<file path="config.mk">
export PLATFORM = ihp-sg13g2
export DESIGN_NAME = scoreboard_ctrl_flat
export DESIGN_NICKNAME = d
export VERILOG_FILES = /design/src/rtl/scoreboard_ctrl_if.sv /design/src/rtl/scoreboard_ctrl.sv /design/src/flat_wrapper.sv
export SDC_FILE = /design/constraint.sdc
export NUM_CORES = 1
export LEC_CHECK = 0
export BUFFER_PORTS_ARGS = -buffer_cell sg13g2_buf_2
export CAP_MARGIN = 20
export CORE_MARGIN = 25
export CORE_UTILIZATION = 45
export CTS_CLUSTER_DIAMETER = 100
export CTS_CLUSTER_SIZE = 8
export DETAILED_ROUTE_END_ITERATION = 10
export PLACE_DENSITY = 0.66
export SYNTH_ARGS = -nofsm -noshare
export SYNTH_HDL_FRONTEND = slang
export SYNTH_SLANG_ARGS = --single-unit
</file>
<file path="constraint.sdc">
create_clock -name clk -period 1.7 [get_ports clk]
set_clock_uncertainty 0.15 [all_clocks]
set_input_delay 0.085 -clock clk [delete_from_list [all_inputs] [get_ports clk]]
set_output_delay 0.085 -clock clk [all_outputs]
set_load 0.005 [all_outputs]
</file>
<file path="src/rtl/scoreboard_ctrl_if.sv">
// Scoreboard bundle: game-core inputs toward the controller and the
// display/status outputs coming back from it.
interface scoreboard_ctrl_if;
   logic [7:0] runs;
   logic [3:0] wickets;
   logic       inning_over;
   logic       game_over;
   logic       winner;
   logic       disp_sel;
   logic [8:0] target;
   logic       innings;
   logic       result_valid;
   logic       bcd_busy;
   logic [3:0] an;
   logic [6:0] seg;

   // Game core / stimulus side: drives scores, watches the display
   modport master (
      output runs, wickets, inning_over, game_over, winner, disp_sel,
      input  target, innings, result_valid, bcd_busy, an, seg
   );

   // Scoreboard controller side
   modport slave (
      input  runs, wickets, inning_over, game_over, winner, disp_sel,
      output target, innings, result_valid, bcd_busy, an, seg
   );
endinterface

</file>
<file path="src/rtl/scoreboard_ctrl.sv">
// Scoreboard controller: tracks innings/target/result from the game core,
// converts the selected value to BCD with a double-dabble FSM and scans
// four multiplexed seven-segment digits (active-low an/seg).
module scoreboard_ctrl #(
   parameter int unsigned SCAN_DIV = 16
) (
   input logic          clk,
   input logic          reset,
   scoreboard_ctrl_if.slave sb
);

   typedef enum logic [1:0] {
      ST_IDLE  = 2'd0,
      ST_LOAD  = 2'd1,
      ST_SHIFT = 2'd2,
      ST_DONE  = 2'd3
   } conv_state_t;

   localparam logic [15:0] SCAN_LAST = 16'(SCAN_DIV - 1);

   // Active-low glyph for a decimal digit; non-decimal codes go blank
   function automatic logic [6:0] digit_glyph(input logic [3:0] d);
      logic [6:0] g;
      case (d)
         4'd0:    g = 7'b1000000;
         4'd1:    g = 7'b1111001;
         4'd2:    g = 7'b0100100;
         4'd3:    g = 7'b0110000;
         4'd4:    g = 7'b0011001;
         4'd5:    g = 7'b0010010;
         4'd6:    g = 7'b0000010;
         4'd7:    g = 7'b1111000;
         4'd8:    g = 7'b0000000;
         4'd9:    g = 7'b0010000;
         default: g = 7'b1111111;
      endcase
      return g;
   endfunction

   // One double-dabble step: add 3 to every BCD nibble >= 5, then shift left
   function automatic logic [20:0] bcd_step(input logic [20:0] v);
      logic [20:0] a;
      a = v;
      if (a[12:9]  >= 4'd5) a[12:9]  = a[12:9]  + 4'd3;
      if (a[16:13] >= 4'd5) a[16:13] = a[16:13] + 4'd3;
      if (a[20:17] >= 4'd5) a[20:17] = a[20:17] + 4'd3;
      return {a[19:0], 1'b0};
   endfunction

   // Edge detection
   logic io_r, io_prev_r, go_r, go_prev_r;
   logic io_rise_s, go_rise_s;

   // Match state
   logic [8:0] target_r;
   logic       innings_r, rv_r, winner_r;

   // Converter
   conv_state_t state_r, state_n;
   logic [8:0]  src_s, last_r, conv_src_r;
   logic [20:0] shift_r;
   logic [3:0]  cnt_r;
   logic        busy_r;
   logic [3:0]  hund_r, tens_r, units_r;

   // Display scan
   logic [15:0] scan_cnt_r;
   logic [1:0]  digit_r;
   logic [3:0]  an_r, an_s;
   logic [6:0]  seg_r, seg_s;

   assign io_rise_s = io_r & ~io_prev_r;
   assign go_rise_s = go_r & ~go_prev_r;
   assign src_s     = sb.disp_sel ? target_r : {1'b0, sb.runs};

   // Register the level inputs once and keep the previous copy for edges
   always_ff @(posedge clk) begin
      if (!reset) begin
         io_r      <= 1'b0;
         io_prev_r <= 1'b0;
         go_r      <= 1'b0;
         go_prev_r <= 1'b0;
      end else begin
         io_r      <= sb.inning_over;
         io_prev_r <= io_r;
         go_r      <= sb.game_over;
         go_prev_r <= go_r;
      end
   end

   // Innings/target/result tracking; everything freezes once the result is in
   always_ff @(posedge clk) begin
      if (!reset) begin
         target_r  <= 9'd0;
         innings_r <= 1'b0;
         rv_r      <= 1'b0;
         winner_r  <= 1'b0;
      end else if (!rv_r) begin
         if (go_rise_s) begin
            rv_r     <= 1'b1;
            winner_r <= sb.winner;
         end else if (io_rise_s && !innings_r) begin
            target_r  <= {1'b0, sb.runs} + 9'd1;
            innings_r <= 1'b1;
         end
      end
   end

   // Converter state register; busy mirrors the state being entered
   always_ff @(posedge clk) begin
      if (!reset) begin
         state_r <= ST_IDLE;
         busy_r  <= 1'b0;
      end else begin
         state_r <= state_n;
         busy_r  <= (state_n != ST_IDLE);
      end
   end

   // Converter next-state: start whenever the source moved since last time
   always_comb begin
      state_n = state_r;
      case (state_r)
         ST_IDLE: begin
            if (src_s != last_r) state_n = ST_LOAD;
            else                 state_n = ST_IDLE;
         end
         ST_LOAD:  state_n = ST_SHIFT;
         ST_SHIFT: begin
            if (cnt_r == 4'd8) state_n = ST_DONE;
            else               state_n = ST_SHIFT;
         end
         ST_DONE:  state_n = ST_IDLE;
         default:  state_n = ST_IDLE;
      endcase
   end

   // Converter datapath: source is frozen at start, digits only written in DONE
   always_ff @(posedge clk) begin
      if (!reset) begin
         last_r     <= 9'd0;
         conv_src_r <= 9'd0;
         shift_r    <= 21'd0;
         cnt_r      <= 4'd0;
         hund_r     <= 4'd0;
         tens_r     <= 4'd0;
         units_r    <= 4'd0;
      end else begin
         case (state_r)
            ST_IDLE: begin
               if (state_n == ST_LOAD) begin
                  conv_src_r <= src_s;
                  last_r     <= src_s;
               end
            end
            ST_LOAD: begin
               shift_r <= {12'd0, conv_src_r};
               cnt_r   <= 4'd0;
            end
            ST_SHIFT: begin
               shift_r <= bcd_step(shift_r);
               cnt_r   <= cnt_r + 4'd1;
            end
            ST_DONE: begin
               hund_r  <= shift_r[20:17];
               tens_r  <= shift_r[16:13];
               units_r <= shift_r[12:9];
            end
            default: begin
               cnt_r <= 4'd0;
            end
         endcase
      end
   end

   // Digit enable for the slot being scanned
   always_comb begin
      an_s = 4'hF;
      case (digit_r)
         2'd0:    an_s = 4'b1110;
         2'd1:    an_s = 4'b1101;
         2'd2:    an_s = 4'b1011;
         2'd3:    an_s = 4'b0111;
         default: an_s = 4'hF;
      endcase
   end

   // Segment pattern for the slot: hundreds/tens/units with leading blanks, then status
   always_comb begin
      seg_s = 7'h7F;
      case (digit_r)
         2'd3: begin
            if (hund_r == 4'd0) seg_s = 7'h7F;
            else                seg_s = digit_glyph(hund_r);
         end
         2'd2: begin
            if (hund_r == 4'd0 && tens_r == 4'd0) seg_s = 7'h7F;
            else                                  seg_s = digit_glyph(tens_r);
         end
         2'd1: seg_s = digit_glyph(units_r);
         2'd0: begin
            if (rv_r) begin
               if (winner_r) seg_s = digit_glyph(4'd2);
               else          seg_s = digit_glyph(4'd1);
            end else if (sb.disp_sel) begin
               seg_s = 7'h7F;
            end else if (sb.wickets >= 4'd10) begin
               seg_s = 7'b0111111;
            end else begin
               seg_s = digit_glyph(sb.wickets);
            end
         end
         default: seg_s = 7'h7F;
      endcase
   end

   // Scan divider and registered an/seg so both change on the same edge
   always_ff @(posedge clk) begin
      if (!reset) begin
         scan_cnt_r <= 16'd0;
         digit_r    <= 2'd0;
         an_r       <= 4'hF;
         seg_r      <= 7'h7F;
      end else begin
         if (scan_cnt_r == SCAN_LAST) begin
            scan_cnt_r <= 16'd0;
            digit_r    <= digit_r + 2'd1;
         end else begin
            scan_cnt_r <= scan_cnt_r + 16'd1;
         end
         an_r  <= an_s;
         seg_r <= seg_s;
      end
   end

   assign sb.target       = target_r;
   assign sb.innings      = innings_r;
   assign sb.result_valid = rv_r;
   assign sb.bcd_busy     = busy_r;
   assign sb.an           = an_r;
   assign sb.seg          = seg_r;

endmodule

</file>
<file path="src/flat_wrapper.sv">
// flat-port wrapper written by rule: the top's interface ports become plain ports
module scoreboard_ctrl_flat 
#(
   parameter int unsigned SCAN_DIV = 16
)
  (clk, reset, sb_runs, sb_wickets, sb_inning_over, sb_game_over, sb_winner, sb_disp_sel, sb_target, sb_innings, sb_result_valid, sb_bcd_busy, sb_an, sb_seg);
  scoreboard_ctrl_if sb_i ();
  input logic clk;
  input logic reset;
  input wire logic [$bits(sb_i.runs)-1:0] sb_runs;
  input wire logic [$bits(sb_i.wickets)-1:0] sb_wickets;
  input wire logic [$bits(sb_i.inning_over)-1:0] sb_inning_over;
  input wire logic [$bits(sb_i.game_over)-1:0] sb_game_over;
  input wire logic [$bits(sb_i.winner)-1:0] sb_winner;
  input wire logic [$bits(sb_i.disp_sel)-1:0] sb_disp_sel;
  output wire logic [$bits(sb_i.target)-1:0] sb_target;
  output wire logic [$bits(sb_i.innings)-1:0] sb_innings;
  output wire logic [$bits(sb_i.result_valid)-1:0] sb_result_valid;
  output wire logic [$bits(sb_i.bcd_busy)-1:0] sb_bcd_busy;
  output wire logic [$bits(sb_i.an)-1:0] sb_an;
  output wire logic [$bits(sb_i.seg)-1:0] sb_seg;
  assign sb_i.runs = sb_runs;
  assign sb_i.wickets = sb_wickets;
  assign sb_i.inning_over = sb_inning_over;
  assign sb_i.game_over = sb_game_over;
  assign sb_i.winner = sb_winner;
  assign sb_i.disp_sel = sb_disp_sel;
  assign sb_target = sb_i.target;
  assign sb_innings = sb_i.innings;
  assign sb_result_valid = sb_i.result_valid;
  assign sb_bcd_busy = sb_i.bcd_busy;
  assign sb_an = sb_i.an;
  assign sb_seg = sb_i.seg;
  scoreboard_ctrl #(.SCAN_DIV(SCAN_DIV)) u_core (.clk(clk), .reset(reset), .sb(sb_i));
endmodule
</file>
<file path="ihp-sg13g2_excerpts/config.mk">
# Excerpt of ihp-sg13g2/config.mk
# The design's config.mk overrides what is set with ?=.
export DONT_USE_CELLS += \
sg13g2_lgcp_1 \
sg13g2_sighold \
sg13g2_slgcp_1 \
sg13g2_dfrbp_2
export IO_PLACER_V ?= Metal2
export IO_PLACER_H ?= Metal3
export MIN_ROUTING_LAYER    ?= Metal2
export MAX_ROUTING_LAYER    ?= Metal5
</file>
<file path="ihp-sg13g2_excerpts/tech.lef">
# Excerpt of ihp-sg13g2/lef/sg13g2_tech.lef
LAYER Metal1
  TYPE ROUTING ;
  DIRECTION HORIZONTAL ;
  PITCH 0.42 ;
  WIDTH 0.16 ;
END Metal1
LAYER Metal2
  TYPE ROUTING ;
  DIRECTION VERTICAL ;
  PITCH 0.48 ;
  WIDTH 0.20 ;
END Metal2
LAYER Metal3
  TYPE ROUTING ;
  DIRECTION HORIZONTAL ;
  PITCH 0.42 ;
  WIDTH 0.20 ;
END Metal3
LAYER Metal4
  TYPE ROUTING ;
  DIRECTION VERTICAL ;
  PITCH 0.48 ;
  WIDTH 0.20 ;
END Metal4
LAYER Metal5
  TYPE ROUTING ;
  DIRECTION HORIZONTAL ;
  PITCH 0.42 ;
  WIDTH 0.20 ;
END Metal5
# Excerpt of ihp-sg13g2/lef/sg13g2_stdcell.lef
SITE CoreSite
  CLASS CORE ;
  SIZE 0.48 BY 3.78 ;
END CoreSite
</file>
<file path="ihp-sg13g2_excerpts/setRC.tcl">
# Excerpt of ihp-sg13g2/setRC.tcl
# Resistance in kohm and capacitance in pF, per um of wire. Final timing uses extracted values instead.
set_layer_rc -layer Metal2 -resistance 2.53519E-03 -capacitance 1.69121E-04
set_layer_rc -layer Metal3 -resistance 1.54329E-03 -capacitance 1.82832E-04
set_layer_rc -layer Metal4 -resistance 6.31424E-04 -capacitance 1.66454E-04
set_layer_rc -layer Metal5 -resistance 6.84051E-04 -capacitance 8.57431E-05
set_wire_rc -signal -resistance 2.07259E-03 -capacitance 1.73072E-04
set_wire_rc -clock -resistance 2.48603E-03 -capacitance 1.44812E-04
</file>
<file path="ihp-sg13g2_excerpts/cells.lib">
/* Parts of the Liberty data used for synthesis and timing (excerpt, values as in the source). It
   holds, for a selection of cell families, the type with the most instances after synthesis of run
   1. It also covers part of the worst setup path after synthesis of run 1. Some of that path's arcs
   have their delay table, with only the index points near the path's slews and loads. Where several
   tables fit an arc's edges, the slowest sets its delay; tables that set no delay on this path are
   left out. The other tables are samples, cut to their first index points. Other cells, attributes
   and tables are omitted. */
/* ihp-sg13g2/lib/sg13g2_stdcell_typ_1p20V_25C.lib */
library (sg13g2_stdcell_typ_1p20V_25C) {
  delay_model : table_lookup;
  capacitive_load_unit (1,pf);
  leakage_power_unit : "1pW";
  time_unit : "1ns";
  voltage_unit : "1V";
  nom_temperature : 25;
  nom_voltage : 1.2;
  operating_conditions (sg13g2_stdcell_typ_1p20V_25C) {
    process : 1;
    temperature : 25;
    voltage : 1.2;
  }
  power_lut_template (POWER_7x7ds1) {
    variable_1 : input_transition_time;
    variable_2 : total_output_net_capacitance;
  }
  lu_table_template (TIMING_DELAY_7x7ds1) {
    variable_1 : input_net_transition;
    variable_2 : total_output_net_capacitance;
  }
  power_lut_template (passive_POWER_7x1ds1) {
    variable_1 : input_transition_time;
  }
  cell (sg13g2_a21o_1) {
    area : 12.7008;
    pin (X) {
      direction : "output";
      function : "((A1*A2)+B1)";
      max_capacitance : 0.3;
      timing () {
        related_pin : "A1";
        timing_sense : positive_unate;
        timing_type : combinational;
        when : "!B1";
        cell_fall (TIMING_DELAY_7x7ds1) {
          index_1 ("0.0186, 0.0966");
          index_2 ("0.001, 0.0234");
          values ( \
            "0.0920313, 0.15567", \
            "0.121914, 0.18623" \
          );
        }
      }
    }
    pin (A1) {
      direction : "input";
      capacitance : 0.00271758;
    }
    pin (A2) {
      direction : "input";
      capacitance : 0.00280734;
    }
    pin (B1) {
      direction : "input";
      capacitance : 0.00263163;
    }
  }
  cell (sg13g2_buf_8) {
    area : 23.5872;
    pin (X) {
      direction : "output";
      function : "A";
      max_capacitance : 2.4;
      timing () {
        related_pin : "A";
        timing_sense : positive_unate;
        timing_type : combinational;
        cell_rise (TIMING_DELAY_7x7ds1) {
          index_1 ("0.0186, 0.0966");
          index_2 ("0.001, 0.1872, 0.312");
          values ( \
            "0.0558704, 0.128711, 0.172578", \
            "0.0936785, 0.167695, 0.211413" \
          );
        }
      }
    }
    pin (A) {
      direction : "input";
      capacitance : 0.00856578;
    }
  }
  cell (sg13g2_dfrbpq_1) {
    area : 48.9888;
    cell_leakage_power : 510.516;
    pin (Q) {
      direction : "output";
      function : "IQ";
      max_capacitance : 0.3;
      timing () {
        related_pin : "CLK";
        timing_sense : non_unate;
        timing_type : rising_edge;
        cell_rise (TIMING_DELAY_7x7ds1) {
          index_1 ("0.0186, 0.0966");
          index_2 ("0.001, 0.0234");
          values ( \
            "0.156312, 0.221556", \
            "0.193883, 0.259702" \
          );
        }
      }
    }
    pin (CLK) {
      direction : "input";
      capacitance : 0.00276968;
      internal_power () {
        rise_power (passive_POWER_7x1ds1) {
          index_1 ("0.0186, 0.0966, 0.174");
          values ( \
            "0.0110468, 0.0106605, 0.0106869" \
          );
        }
      }
    }
    pin (D) {
      direction : "input";
      capacitance : 0.00141962;
    }
    pin (RESET_B) {
      direction : "input";
      capacitance : 0.00508666;
    }
    ff (IQ,IQN) {
      clear : "RESET_B'";
      clocked_on : "CLK";
      next_state : "D";
    }
  }
  cell (sg13g2_nand2_1) {
    area : 7.2576;
    cell_leakage_power : 81.2456;
    pin (Y) {
      direction : "output";
      function : "!(A*B)";
      max_capacitance : 0.3;
    }
    pin (A) {
      direction : "input";
      capacitance : 0.00288593;
    }
    pin (B) {
      direction : "input";
      capacitance : 0.00297812;
    }
  }
  cell (sg13g2_nand4_1) {
    area : 10.8864;
    pin (Y) {
      direction : "output";
      function : "!(A*B*C*D)";
      max_capacitance : 0.3;
      timing () {
        related_pin : "B";
        timing_sense : negative_unate;
        timing_type : combinational;
        cell_fall (TIMING_DELAY_7x7ds1) {
          index_1 ("0.0186, 0.0966");
          index_2 ("0.001, 0.0234, 0.039");
          values ( \
            "0.0712232, 0.249198, 0.371532", \
            "0.0971045, 0.281225, 0.404159" \
          );
        }
      }
    }
    pin (A) {
      direction : "input";
      capacitance : 0.00287103;
    }
    pin (B) {
      direction : "input";
      capacitance : 0.00301034;
    }
    pin (C) {
      direction : "input";
      capacitance : 0.00302907;
    }
    pin (D) {
      direction : "input";
      capacitance : 0.00299934;
    }
  }
  cell (sg13g2_nor2_1) {
    area : 7.2576;
    cell_leakage_power : 82.9235;
    pin (Y) {
      direction : "output";
      function : "!(A+B)";
      max_capacitance : 0.3;
    }
    pin (A) {
      direction : "input";
      capacitance : 0.00304068;
    }
    pin (B) {
      direction : "input";
      capacitance : 0.00291906;
    }
  }
  cell (sg13g2_nor4_2) {
    area : 21.7728;
    pin (Y) {
      direction : "output";
      function : "!(A+B+C+D)";
      max_capacitance : 0.6;
      timing () {
        related_pin : "B";
        timing_sense : negative_unate;
        timing_type : combinational;
        cell_rise (TIMING_DELAY_7x7ds1) {
          index_1 ("0.174, 0.3294, 0.6408");
          index_2 ("0.001, 0.0468");
          values ( \
            "0.148284, 0.429142", \
            "0.171035, 0.469407", \
            "0.198486, 0.541047" \
          );
        }
      }
    }
    pin (A) {
      direction : "input";
      capacitance : 0.00575888;
    }
    pin (B) {
      direction : "input";
      capacitance : 0.00571716;
    }
    pin (C) {
      direction : "input";
      capacitance : 0.00567206;
    }
    pin (D) {
      direction : "input";
      capacitance : 0.00553397;
    }
  }
  cell (sg13g2_o21ai_1) {
    area : 9.072;
    cell_leakage_power : 126.64;
    pin (Y) {
      direction : "output";
      function : "!((A1+A2)*B1)";
      max_capacitance : 0.3;
      internal_power () {
        related_pin : "B1";
        rise_power (POWER_7x7ds1) {
          index_1 ("0.0186, 0.0966, 0.174");
          index_2 ("0.001, 0.0234, 0.039");
          values ( \
            "0.00172614, 0.00224959, 0.00224182", \
            "0.00156982, 0.00200902, 0.00204874", \
            "0.00172095, 0.00186158, 0.00200056" \
          );
        }
      }
    }
    pin (A1) {
      direction : "input";
      capacitance : 0.00337155;
    }
    pin (A2) {
      direction : "input";
      capacitance : 0.0033406;
    }
    pin (B1) {
      direction : "input";
      capacitance : 0.00320963;
    }
  }
  cell (sg13g2_or2_1) {
    area : 9.072;
    pin (X) {
      direction : "output";
      function : "(A+B)";
      max_capacitance : 0.3;
      timing () {
        related_pin : "B";
        timing_sense : positive_unate;
        timing_type : combinational;
        cell_fall (TIMING_DELAY_7x7ds1) {
          index_1 ("0.0966, 0.174");
          index_2 ("0.001, 0.0234, 0.039");
          values ( \
            "0.117977, 0.183621, 0.219802", \
            "0.140645, 0.207804, 0.244218" \
          );
        }
      }
    }
    pin (A) {
      direction : "input";
      capacitance : 0.00246875;
    }
    pin (B) {
      direction : "input";
      capacitance : 0.00229712;
    }
  }
}
</file>
### Yosys cells after proc, flatten, opt, wreduce, memory -nomap -nowiden

Memories as Yosys holds them, arrays and structs flattened. A register that Yosys moved wholly into a read port is not among the register bits.
Cells that the tools add are included.

| word-level totals | value |
|---|---|
| bits in registers | 94 |
| memory bits (read-only) | 448 |
| input bits | 18 |
| output and inout bits | 23 |
| word-level logic and storage cells | 90 |
| memories | 4 |

Memory list:

| memory | words | width | rd ports | clocked after memory_dff | write ports | RTL line | RTL |
|---|---|---|---|---|---|---|---|
| (name not given) | 16 | 7 | 1 | 1 | 0 | scoreboard_ctrl.sv:24 | `case (d)` |
| (name not given) | 16 | 7 | 1 | 1 | 0 | scoreboard_ctrl.sv:24 |  |
| (name not given) | 16 | 7 | 1 | 1 | 0 | scoreboard_ctrl.sv:24 |  |
| (name not given) | 16 | 7 | 1 | 0 | 0 | scoreboard_ctrl.sv:24 |  |

| cells by class | value |
|---|---|
| $add $sub $neg | 7 |
| order comparisons | 4 |
| eq/ne operators | 10 |
| mux-type cells | 25 |
| bitwise gates (word level) | 7 |
| reduce and logical (&&, ||, !) cells | 13 |

Operators with widths:

| operator | count |
|---|---|
| 7-bit 2-to-1 mux | 6 |
| 21-bit case mux with 2 select lines | 1 |
| 4-bit 2-to-1 mux | 8 |
| 7-bit case mux with 4 select lines | 1 |
| 16-bit by 1-bit adder with 16-bit output, second input constant | 1 |
| 16-bit by 4-bit == test with 1-bit output, second input constant | 1 |
| 4-bit case mux with 4 select lines | 1 |
| 4-bit by 3-bit >= comparator with 1-bit output, second input constant | 3 |
| 8-bit by 1-bit adder with 9-bit output, second input constant | 1 |
| 9-bit 2-to-1 mux | 1 |
| 9-bit != test | 1 |
| 4-bit by 2-bit adder with 4-bit output, second input constant | 2 |
| 2-bit == test, second input constant | 4 |
| 4-bit zero test | 2 |
| 2-bit case mux with 4 select lines | 1 |
| 4-bit case mux with 2 select lines | 1 |
| 2-bit by 1-bit == test with 1-bit output, second input constant | 3 |
| 1-bit inverter | 5 |
| 4-bit by 1-bit adder with 4-bit output, second input constant | 1 |
| 4-bit == test, second input constant | 1 |
| 4-bit >= comparator, second input constant | 1 |
| 2-bit zero test | 2 |
| 1-bit 2-to-1 mux | 4 |
| 2-bit AND reduction | 2 |
| 9 further kinds | 12 |

### Longest topological paths before layout

Gate-level depths: netlist of run 1.

| logic depth | value |
|---|---|
| word-level depth | 6 |
| depth in mapped cells | 8 |

### Least setup slack after synthesis of run 1

Ideal clock, no wire load.

| path | value |
|---|---|
| kind | register to register |
| start point | reg u_core.scan_cnt_r[0] |
| end point | reg u_core.scan_cnt_r[15] |
| arrival | 1109 ps |
| setup slack | 322 ps |
| stages on the path, launching flop included | 7 |
| path buffers | 1 |
| period minus slack after synthesis | 1378 ps |
| path through | dfrbpq_1 > buf_8 > nand4_1 > nor4_2 > nand4_1 > or2_1 > a21o_1 |

| between the ends | value |
|---|---|
| word-level cells in the longest chain between the ends | 2 |
| elaborated cells on any way between the ends | 3 |
| those cells by class | add/sub (1); eq/ne (1); reduce/logical (1) |

Ends and longest elaborated chain:

| element | RTL line | RTL |
|---|---|---|
| start, declared | scoreboard_ctrl.sv:67 | `logic [15:0] scan_cnt_r;` |
| start signal, assigned | scoreboard_ctrl.sv:229 | `scan_cnt_r <= scan_cnt_r + 16'd1;` |
| branches (longest 2 deep; another with 16-bit by 1-bit adder with 16-bit output) | - |  |

Several ways; the timed one is not identified.
A chain may end at the register's enable or synchronous reset.

### Final worst setup path of run 1

| path | value |
|---|---|
| start point | reg u_core.scan_cnt_r[1] |
| end point | reg u_core.scan_cnt_r[15] |

The elaborated chain is that of the path after synthesis.

### Cells and area after synthesis of run 1, for the excerpt's cell types

Cells by type:

| library cell | count | total area (um^2) |
|---|---|---|
| dfrbpq_1 | 115 | 5633.7 |
| nor2_1 | 72 | 522.5 |
| nand2_1 | 67 | 486.3 |
| o21ai_1 | 58 | 526.2 |
| nand4_1 | 15 | 163.3 |
| a21o_1 | 9 | 114.3 |
| or2_1 | 6 | 54.4 |
| buf_8 | 2 | 47.2 |
| nor4_2 | 2 | 43.5 |
| types not in the excerpt (21) | 344 | 3545.7 |
| all cells | 690 | 11137.1 |

### Worst setup path after synthesis of run 1, arc by arc

Ideal clock, no wire load.

| launch | value |
|---|---|
| kind | register to register |
| clock arrival at the launching flip-flop | 0.0000 ns |

Arcs:

| library cell | pins | transitions | slew at the input (ns) | output load (pF) | arc delay (ns) | arrival at the output (ns) |
|---|---|---|---|---|---|---|
| dfrbpq_1 | CLK -> Q | rise -> rise | 0.0000 | 0.0087 | 0.1698 | 0.1698 |
| buf_8 | A -> X | rise -> rise | 0.0467 | 0.0200 | 0.0770 | 0.2467 |
| nand4_1 | B -> Y | rise -> fall | 0.0248 | 0.0149 | 0.1841 | 0.4308 |
| nor4_2 | B -> Y | fall -> rise | 0.1992 | 0.0144 | 0.2351 | 0.6660 |
| nand4_1 | D -> Y | rise -> fall | 0.1906 | 0.0100 | 0.2055 | 0.8714 |
| or2_1 | B -> X | fall -> fall | 0.1529 | 0.0027 | 0.1396 | 1.0110 |
| a21o_1 | A1 -> X | fall -> fall | 0.0308 | 0.0014 | 0.0979 | 1.1090 |

| at the end point | value |
|---|---|
| arrival | 1.1090 ns |
| data required time | 1.4311 ns |
| setup slack | 0.3221 ns |

==> results of run 1 <==
-- how the worst max path moves through the flow --
stage	endpoint	depth (start not counted)
final	u_core.scan_cnt_r[15]	5
after global routing	u_core.sb.target[8]	7
after CTS	u_core.scan_cnt_r[15]	5
after detailed placement	u_core.scan_cnt_r[15]	5
after global placement	u_core.scan_cnt_r[15]	5
after floorplan	u_core.scan_cnt_r[15]	6
-- cell families after synthesis --
logic type	share of synthesized area (%)
compound gates	13.1
xor+xnor	5.47
buf+inv	5.52
flops	50.6
mux	3.93
other cells	0.0652
simple gates	21.3
-- synth_stat cells (all sizes together) --
cell type,count
or3,2
buf,55
nor2b,15
inv,29
nor4,9
dfrbpq,115
and2,17
xnor2,28
nand2b,5
or4,6
nand2,67
or2,6
nor2,72
nor3,13
a21o,9
and4,3
mux2,22
nand4,15
xor2,14
tiehi,1
a22oi,39
nand3,43
a21oi,44
nand3b,2
mux4,1
o21ai,58
-- area by class of cell --
cell class              count  area (µm²)  area share (%)
flip-flops and latches    115        5630            39.8
multi-input cells         490        4880            34.5
clock buffers              49        1500            10.6
repair buffers            108        1070            7.53
tie cells                 115         835            5.90
inverters                  29         158            1.12
clock inverters            13        70.8           0.500
-- critical path, cell delays in order, from the launching register on --
cell	delay [ns]
dfrbpq_1	0.22
nand4_1	0.22
nor4_2	0.27
nand4_1	0.26
nor4_1	0.20
a21o_1	0.12
-- what timing repair did --
action | CTS | global route
endpoints found under the setup margin | 0 | 1
setup buffers | 0 | 1
hold buffers | 22 | 0
endpoints found under the hold margin | 42 | 0
resized for setup | 0 | 0
-- stage by stage --
step                util (%)  cells  cell area (µm²)  hold slack [ns]  power, mW
finish                  58.3    919            14100           0.0897       8.27
global route            58.3    919            14100           0.0929       8.53
CTS                     58.3    918            14100           0.0575       8.31
detailed placement      50.3    834            12200            0.101       4.39
global placement        50.3    834            12200           0.0932       4.37
floorplan                  -    804            12000           0.0263       4.24
-- where the power goes --
group          switching (mW)  internal [mW]
clock                    1.07           2.80
combinational           0.341          0.209
sequential             0.0684           3.78
-- layer usage --
layer	part of all wire (%)	vias up	track usage, %
Metal1	-	2797	-
Metal2	54	2364	16.2
Metal3	42	149	9.49
Metal4	3.8	0	0.0623
Metal5	0	-	0
==> Implementation_results.wiki, run 1 <==
{| class="wikitable"
! Metric !! Value
|-
| Result of the run || complete, but fails checks
|-
| Failing checks || fanout limit
|-
| Worst Reg2Reg Path Length in Cells || 5
|-
| Count of yosys warnings during synthesis || 1
|-
| Antenna-violating nets left || 0
|-
| Least setup slack across all paths after layout || 0.140 ns
|-
| Total via count after detailed routing || 5310
|-
| DRC viols || 0
|-
| Number of stages on the worst hold path || 6
|-
| GRT Total Usage || 6.26%
|-
| Worst Max-Slew Pin Slew || 0.317 ns
|-
| Detailed Place HPWL || 14400 µm
|-
| Metal4 wire length || 737 µm
|-
| Distinct cell type count of the synthesized netlist || 30
|-
| Fin. Hold Viols || 0
|-
| Number of buffers added on ports || 40
|-
| Routed wire length per instance || 21.3 µm
|-
| Most used cells in the layout excluding fill and tap cells || dfrbpq_1, tiehi, nor2_1
|-
| Max-slew headroom || 87.4%
|-
| CP Max Fanout || 5
|-
| Nets || 926
|-
| Power per unit of standard cell area || 584 nW/µm²
|-
| Insertion delay to the later sink of the worst-skew pair || 0.36 ns
|-
| RSZ-0062 raised after global routing || false
|-
| Kind of critical path || register to register
|-
| Required time of the critical path || 1.79 ns
|-
| Leak pwr || 720 nW
|-
| Pre-CTS worst setup slack || 0.153 ns
|-
| Worst supply voltage drop on vdd || 0.00744 V
|-
| Arrival time of the worst setup path || 1.65 ns
|-
| Die ar. || 43000 µm²
|-
| Aggregate routed wire length || 19600 µm
|-
| Sum of Metal3 wire segment lengths after detailed routing || 8190 µm
|-
| Reg-to-reg critical path startpoint || u_core.scan_cnt_r[1]
|-
| Final min period || 1.56 ns
|-
| CTS tree || built
|-
| Synthesized instance count || 690
|-
| Sequential cell area fraction in the yosys report || 50.6%
|-
| Fill count || 1296
|-
| Cell at the root of the clock tree || buf_8
|-
| Detail-routed via count per cell || 5.78
|-
| Synth top area share || 50.6%
|-
| Count of final setup violators || 0
|-
| Tap cell count || 0
|-
| Post-synthesis area per instance || 16.1 µm²
|-
| Site row count || 41
|-
| Starting Density || 45.9%
|-
| FF+latch count, synth || 115
|-
| Number of top-level pins || 41
|-
| Clk slew on worst S/H paths || 0.02 ns
|-
| Worst Min Path Start || sb_wickets[1]
|-
| Number of DRC markers in iteration 0 || 351
|-
| Leading cell types by total area after synthesis || dfrbpq_1, o21ai_1, nor2_1, nand2_1, a22oi_1
|-
| Beginning of the critical path || u_core.scan_cnt_r[1]
|-
| Number of antenna repair diodes || 0
|-
| Die X-Extent || 207 µm
|-
| R2r endpoint || u_core.scan_cnt_r[15]
|-
| Global-route wire length before repair || 31800 µm
|-
| Number of maximum-capacitance violations || 0
|-
| Peak clock frequency supported by timing || 0.641 GHz
|-
| Nature of the critical path startpoint || register
|-
| Vias in the first global route || 5275
|-
| Setup TNS after final layout || 0 ns
|-
| Hold Path Class || input port to register
|-
| Initial antenna violation count || 0
|-
| Number of max-fanout violations in the final report || 1
|-
| Number of iterations in the first detailed-routing pass || 4
|-
| Synth area leader || dfrbpq_1
|-
| Number of buffers created by CTS || 49
|-
| Routability congestion estimate || 0.495
|-
| Clock tree sinks || 115
|-
| Grt ovf || 0
|-
| Post-Synthesis Cell Area || 11100 µm²
|-
| CP endpoint kind || register
|-
| Hold Path Sink || u_core.sb.seg[4]
|-
| Max-slew violation count || 0
|-
| Final critical-path share of the clock period || 91.8%
|-
| Layout area overhead || 27.0%
|-
| Die Span Y || 207 µm
|-
| Maximum root-to-sink buffer count || 3
|-
| Largest net degree at the start of global routing || 17
|-
| Placeable Area || 24300 µm²
|-
| Share of cells above drive strength 1 || 10.4%
|-
| Post-route Metal2 wirelength || 10600 µm
|-
| Maximum level of the CTS H-tree || 5
|-
| Register-to-Register Setup Slack || 0.14 ns
|}
No activity file was read; power rests on OpenSTA's default activity.
==> run 2: changes to the inputs <==
Settings changed: GPL_TIMING_DRIVEN from default to 0.
==> run 2 against run 1 <==
Against the previous run:
- the flow still finishes with violations (fanout limit)
- cell area is 2.7% higher
- worst setup slack worse by 0.052 ns
- non-clock buffer count is 41 higher
- core utilization increased by 1.6 points
- register-to-register slack got worse by 0.05 ns
- critical path type unchanged
- first-iteration DRC count fell by 4.3%
- power is 1.2% higher
- highest routed layer is now Metal5
- sequential power about the same
==> Implementation_results.wiki, run 2 (same netlist as run 1, synthesis figures left out) <==
{| class="wikitable"
! Metric !! Value
|-
| Number of maximum-capacitance violations || 0 (unchanged)
|-
| Number of iterations in the first detailed-routing pass || 4 (unchanged)
|-
| Required time of the critical path || 1.79 ns (about the same)
|-
| Cell at the root of the clock tree || buf_8
|-
| CTS tree || built
|-
| Power per unit of standard cell area || 576 nW/µm² (-1.4%)
|-
| Total via count after detailed routing || 5586 (+5.2%)
|-
| Hold Path Sink || u_core.conv_src_r[8]
|-
| Leak pwr || 698 nW (-3.1%)
|-
| Worst path max stage delay || 0.20 ns (-0.07 ns)
|-
| Area of combinational cells with multiple inputs || 4890 µm² (+0.22%)
|-
| Insertion delay to the later sink of the worst-skew pair || 0.37 ns (about the same)
|-
| Detailed Place HPWL || 16300 µm (+13%)
|-
| Tap cell count || 0 (unchanged)
|-
| Number of antenna repair diodes || 0 (unchanged)
|-
| Maximum root-to-sink buffer count || 3 (unchanged)
|-
| Die X-Extent || 207 µm (unchanged)
|-
| Initial antenna violation count || 0 (unchanged)
|-
| Library cell appearing most often on the critical path || buf_2
|-
| Maximum level of the CTS H-tree || 5 (unchanged)
|-
| Worst Min Path Start || reset
|-
| Worst supply voltage drop on vdd || 0.0133 V (+79%)
|-
| Final min period || 1.61 ns (+0.0516 ns)
|-
| Reg-to-reg critical path startpoint || u_core.state_r[0]
|-
| Result of the run || complete, but fails checks
|-
| Die Span Y || 207 µm (unchanged)
|-
| Worst Max-Slew Pin Slew || 0.357 ns (+0.0400 ns)
|-
| Routability congestion estimate || 0.493 (-0.51%)
|-
| Max-slew violation count || 0 (unchanged)
|-
| Standard cell area after detailed placement || 12500 µm² (+2.4%)
|-
| Register-to-Register Setup Slack || 0.09 ns (-0.05 ns)
|-
| Chain of cells forming the critical path || buf_4, nand2_1, buf_2, buf_2, buf_2, mux2_1, nand4_1, buf_2, a22oi_1, a21o_1
|-
| Layout area overhead || 30.4%
|-
| Storage cell area || 5630 µm² (unchanged)
|-
| Worst-path cell with the longest stage delay || mux2_1
|-
| Clock tree sinks || 115 (unchanged)
|-
| Number of max-fanout violations in the final report || 1 (unchanged)
|-
| Kind of critical path || register to register
|-
| Number of stages on the worst hold path || 5 (-1)
|-
| Max-slew headroom || 85.8% (-1.6 points)
|-
| DRC viols || 0 (unchanged)
|-
| Antenna-violating nets left || 0 (unchanged)
|-
| Number of buffers added on ports || 33 (-18%)
|-
| Share of cells above drive strength 1 || 10.9% (+0.49 points)
|-
| Number of buffers created by CTS || 49 (unchanged)
|-
| Fill count || 1293 (-0.23%)
|-
| Count of final setup violators || 0 (unchanged)
|-
| Final critical-path share of the clock period || 94.8% (+3.0 points)
|-
| Largest net degree at the start of global routing || 17 (unchanged)
|-
| Number of DRC markers in iteration 0 || 336 (-4.3%)
|-
| Placeable Area || 24300 µm² (unchanged)
|-
| Aggregate routed wire length || 22200 µm (+13%)
|-
| CP Max Fanout || 8 (+3)
|-
| Nets || 967 (+4.4%)
|-
| Global-route wire length before repair || 35100 µm (+10%)
|-
| Peak clock frequency supported by timing || 0.621 GHz (-3.2%)
|-
| Nature of the critical path startpoint || register
|-
| Arrival time of the worst setup path || 1.70 ns (+0.05 ns)
|-
| Least setup slack across all paths after layout || 0.0886 ns (-0.0516 ns)
|-
| Grt ovf || 0 (unchanged)
|-
| Starting Density || 45.9% (unchanged)
|-
| CP endpoint kind || register
|-
| Detail-routed via count per cell || 5.82 (+0.70%)
|-
| GRT Total Usage || 7.03% (+0.77 points)
|-
| Die ar. || 43000 µm² (unchanged)
|-
| Routed wire length per instance || 23.1 µm (+8.6%)
|-
| Most used cells in the layout excluding fill and tap cells || dfrbpq_1, tiehi, buf_1
|-
| Failing checks || fanout limit
|-
| Sum of internal, switching and leakage power || 8.37 mW (+1.2%)
|-
| Hold Path Class || input port to register
|-
| Fin. Hold Viols || 0 (unchanged)
|-
| Clk slew on worst S/H paths || 0.02 ns (about the same)
|-
| Worst Reg2Reg Path Length in Cells || 10 (+5)
|-
| Final design instance area without fill || 14500 µm² (+2.7%)
|-
| Pre-CTS worst setup slack || -0.229 ns (-0.383 ns)
|-
| Number of top-level pins || 41 (unchanged)
|-
| Vias in the first global route || 5540 (+5.0%)
|-
| Site row count || 41 (unchanged)
|}
## run 2: timing repair
| action | CTS | global route |
|---|---|---|
| gates resized for setup | 1 | 8 |
| pin swaps | 1 | 4 |
| endpoints found under the setup margin | 8 | 38 |
| endpoints found under the hold margin | 31 | 0 |
| setup buffers | 1 | 3 |
| hold buffers | 24 | 0 |
## run 2: area by class of cell
class	instances	share of cell area (%)
Buffer	55	3.15
Clock buffer	49	10.4
Clock inverter	13	0.487
Inverter	29	1.09
Multi-Input combinational cell	490	33.7
Sequential cell	115	38.8
Tie cell	115	5.75
Timing Repair Buffer	94	6.71
## run 2: worst max-delay path, delay by kind of cell, from the launching register on
family,cells,cell delay (ns)
muxes,1,0.20
DFF,1,0.17
AOI/OAI and AO/OA,2,0.19
and+or+nand+nor,2,0.19
buffers and inverters,5,0.60
## run 2: power by group
group | switching (mW) | internal (mW)
clock | 1.09 | 2.81
sequential | 0.0508 | 3.78
combinational | 0.394 | 0.253
total | 1.53 | 6.83
## run 2: layer usage
layer / GRT usage (%) / vias to the layer above / routed length (µm)
Metal5: 0 / - / 14
Metal4: 0.322 / 4 / 1030
Metal3: 10.0 / 179 / 8760
Metal2: 18.8 / 2520 / 12400
Metal1: - / 2883 / -
## run 2: how the worst max path moves through the flow
stage / start / to / slack [ns] / cells after the start
after floorplan: u_core.scan_cnt_r[0] / u_core.scan_cnt_r[15] / 0.32 / 6
after global placement: reset / u_core.cnt_r[1] / 0.11 / 6
after detailed placement: sb_disp_sel / u_core.sb.bcd_busy / -0.23 / 10
after CTS: u_core.state_r[1] / u_core.shift_r[8] / 0.0009 / 10
after global routing: u_core.scan_cnt_r[11] / u_core.scan_cnt_r[14] / -0.01 / 6
final: u_core.state_r[0] / register / 0.09 / 10
## run 2: per-stage QoR
step | utilization, % | hold WS, ns | std cells | TNS (ns)
floorplan | - | 0.0263 | 804 | 0
global placement | 50.6 | 0.0927 | 837 | 0
detailed placement | 51.6 | 0.0937 | 870 | -2.26
CTS | 59.7 | 0.00949 | 957 | 0
global route | 59.9 | 0.0335 | 960 | -0.0166
finish | 59.9 | 0.0230 | 960 | 0
==> run 3: changes to the inputs <==
Settings changed: ABC_AREA from default to 1.
==> run 3 against run 2 <==
Against the previous run:
- the run ends with hold timing, fanout limit unresolved
- synthesized cell count is 7.2% lower
- sequential share of layout area is 2.6 points higher
- core utilization rose by 2.4 points
==> Implementation_results.wiki, run 3 <==
{| class="wikitable"
! Metric !! Value
|-
| Die ar. || 39700 µm² (-7.7%)
|-
| Final min period || 1.61 ns (-0.00489 ns)
|-
| Clock tree sinks || 115 (unchanged)
|-
| Hold Path Class || input port to register
|-
| Most used cells in the layout excluding fill and tap cells || tiehi, dfrbpq_1, inv_1
|-
| Leading cell types by total area after synthesis || dfrbpq_1, o21ai_1, nand2_1, a21oi_1, nor2_1
|-
| Number of iterations in the first detailed-routing pass || 4 (unchanged)
|-
| Maximum level of the CTS H-tree || 5 (unchanged)
|-
| Antenna-violating nets left || 0 (unchanged)
|-
| Arrival time of the worst setup path || 1.70 ns (about the same)
|-
| Post-Synthesis Cell Area || 10000 µm² (-10%)
|-
| Failing checks || hold timing, fanout limit
|-
| Routability congestion estimate || 0.481 (-2.4%)
|-
| Chain of cells forming the critical path || dlygate4sd3_1, buf_2, inv_1, o21ai_1, xnor2_1, nand3_1, nor3_2, nand3_1, buf_2, buf_4, nand2_1, buf_4, buf_8, o21ai_1, nand2_1, nand2b_1
|-
| Distinct cell type count of the synthesized netlist || 29 (-3.3%)
|-
| Maximum root-to-sink buffer count || 3 (unchanged)
|-
| Worst supply voltage drop on vdd || 0.0276 V (+110%)
|-
| Total via count after detailed routing || 4966 (-11%)
|-
| Number of DRC markers in iteration 0 || 280 (-17%)
|-
| Kind of critical path || input port to register
|-
| Worst Max-Slew Pin Slew || 0.346 ns (-0.0106 ns)
|-
| Switching share of power || 17.8% (-0.53 points)
|-
| Fin. Hold Viols || 3 (+3)
|-
| Number of antenna repair diodes || 0 (unchanged)
|-
| Site row count || 39 (-4.9%)
|-
| Sum of Metal3 wire segment lengths after detailed routing || 7870 µm (-10%)
|-
| Crit-path leading delay family || buffers and inverters
|-
| Most frequently used cell type in the post-synthesis netlist || dfrbpq_1
|-
| Required time of the critical path || 1.79 ns (about the same)
|-
| Layout area overhead || 35.9%
|-
| Aggregate routed wire length || 19500 µm (-12%)
|-
| Starting Density || 45.8% (-0.12 points)
|-
| Count of final setup violators || 0 (unchanged)
|-
| Most instantiated cells after synthesis || dfrbpq_1, inv_1, nand2_1, nor2_1, o21ai_1
|-
| Sequential cell area fraction in the yosys report || 56.3% (+5.7 points)
|-
| RSZ-0062 raised after global routing || true
|-
| Insertion delay to the later sink of the worst-skew pair || 0.37 ns (about the same)
|-
| CP Max Fanout || 8 (unchanged)
|-
| Worst path max stage delay || 0.35 ns (+0.15 ns)
|-
| Leak pwr || 605 nW (-13%)
|-
| Pre-CTS worst setup slack || -0.453 ns (-0.224 ns)
|-
| CP endpoint kind || register
|-
| Die Span Y || 199 µm (-3.9%)
|-
| Die X-Extent || 199 µm (-3.9%)
|-
| Number of buffers created by CTS || 49 (unchanged)
|-
| DR top layer || Metal4
|-
| Switching component of the power || 1.50 mW (-2.4%)
|-
| Most frequent standard cell in the layout excluding fill and tap cells || tiehi
|-
| Detail-routed via count per cell || 5.43 (-6.6%)
|-
| Setup TNS after final layout || 0 ns (unchanged)
|-
| Final critical-path share of the clock period || 94.5% (-0.29 points)
|-
| Vias in the first global route || 4923 (-11%)
|-
| Routed wire length per instance || 21.3 µm (-7.9%)
|-
| Clk slew on worst S/H paths || 0.02 ns (about the same)
|-
| Synthesized instance count || 640 (-7.2%)
|-
| Max-slew headroom || 86.2% (+0.42 points)
|-
| Least setup slack across all paths after layout || 0.0935 ns (+0.00489 ns)
|-
| Global-route wire length before repair || 30700 µm (-13%)
|-
| Power Internal || 6.91 mW (+1.2%)
|-
| Synth top area share || 56.3% (+5.7 points)
|-
| Largest net degree at the start of global routing || 17 (unchanged)
|-
| Power per unit of standard cell area || 618 nW/µm² (+7.2%)
|-
| FF+latch count, synth || 115 (unchanged)
|-
| Clock power frac || 46.3% (-0.3 points)
|-
| Detailed Place HPWL || 14000 µm (-14%)
|-
| Combinational Power Share || 7.0% (-0.7 points)
|-
| Number of maximum-capacitance violations || 0 (unchanged)
|-
| Post-route Metal2 wirelength || 10900 µm (-12%)
|-
| Metal4 wire length || 726 µm (-29%)
|-
| DRC viols || 0 (unchanged)
|-
| Buf/Inv on CP || 7 (+2)
|-
| Count of yosys warnings during synthesis || 1 (unchanged)
|-
| Post-synthesis area per instance || 15.6 µm² (-3.1%)
|-
| Worst-path cell with the longest stage delay || dlygate4sd3_1
|-
| Sequential share of power || 46.7% (+1.0 points)
|-
| CTS tree || built
|-
| Peak clock frequency supported by timing || 0.622 GHz (+0.30%)
|-
| Nature of the critical path startpoint || input port
|-
| Cell at the root of the clock tree || buf_8
|-
| Grt ovf || 0 (unchanged)
|-
| Number of top-level pins || 41 (unchanged)
|-
| GRT Total Usage || 6.70% (-0.33 points)
|-
| Synth area leader || dfrbpq_1
|-
| Number of buffers added on ports || 38 (+15%)
|-
| Initial antenna violation count || 0 (unchanged)
|-
| Result of the run || complete, but fails checks
|-
| Placeable Area || 21900 µm² (-9.8%)
|-
| Tap cell count || 0 (unchanged)
|-
| Nets || 921 (-4.8%)
|-
| Max-slew violation count || 0 (unchanged)
|-
| Share of cells above drive strength 1 || 13.9% (+3.0 points)
|-
| Main synth FF type || dfrbpq_1
|-
| Number of max-fanout violations in the final report || 1 (unchanged)
|-
| Final-layout worst hold slack || -0.0198 ns (-0.0428 ns)
|-
| Sum of internal, switching and leakage power || 8.41 mW (+0.50%)
|}
## run 3: worst paths after layout
| check | startpoint | end | slack (ns) | depth (start not counted) |
|---|---|---|---|---|
| setup / recovery | sb_runs[3] | u_core.sb.bcd_busy | 0.09 | 16 |
| hold / removal | reset | register | -0.02 | 7 |
| setup reg to reg | u_core.scan_cnt_r[0] | u_core.scan_cnt_r[15] | 0.11 | 9 |
| hold reg to reg | u_core.io_r | u_core.io_prev_r | 0.12 | 2 |
## run 3: stage by stage
step / utilization [%] / instances / cell area, µm² / hold WS (ns)
after floorplan: - / 754 / 10800 / 0.00707
after global placement: 51.2 / 792 / 11200 / 0.0888
after detailed placement: 51.9 / 814 / 11300 / 0.0908
after CTS: 61.6 / 909 / 13500 / 0.0191
after global routing: 62.3 / 914 / 13600 / 0.0177
final: 62.3 / 914 / 13600 / -0.0198
## run 3: area by class of cell
class / instances / area (µm²)
clock buffers: 49 / 1500
repair buffers: 98 / 1090
multi-input cells: 409 / 3790
inverters: 94 / 513
plain buffers: 21 / 169
tie cells: 115 / 835
clock inverters: 13 / 70.8
flip-flops and latches: 115 / 5640
fillers: 1117 / 8250
## run 3: what timing repair did
action | 4_1_cts | 5_1_grt
resized for setup | 5 | 26
hold endpoints to repair | 35 | 0
pin swaps | 1 | 7
setup buffers | 1 | 6
hold buffers | 32 | 0
setup endpoints to repair | 16 | 55
## run 3: worst min-delay path, stage by stage
cell,delay [ns]
buf_1,0.08
o21ai_1,0.05
a21oi_1,0.05
inv_1,0.05
nor2_1,0.05
inv_1,0.04
o21ai_1,0.05
## run 3: power groups by stage
stage                     Clock [mW]  Combinational (mW)  Sequential [mW]
after detailed placement           0               0.510             3.95
after floorplan                    0               0.341             3.93
final                           3.90               0.588             3.92
after global placement             0               0.475             3.94
after CTS                       3.94               0.561             3.92
after global routing            4.09               0.660             3.93
## run 3: kinds of logic after synthesis
| kind of cell | Yosys count | share of synthesized area (%) |
|---|---|---|
| compound gates | 153 | 14.9 |
| buf+inv | 115 | 6.78 |
| mux | 1 | 0.181 |
| xor+xnor | 14 | 2.03 |
| other cells | 1 | 0.0725 |
| flops | 115 | 56.3 |
| simple gates | 241 | 19.8 |
## run 3: layer usage
| metal | track usage [%] | up-vias |
|---|---|---|
| Metal2 | 17.7 | 2197 |
| Metal4 | 0.0338 | 0 |
| Metal3 | 9.95 | 131 |
| Metal1 | - | 2638 |
| Metal5 | 0 | - |
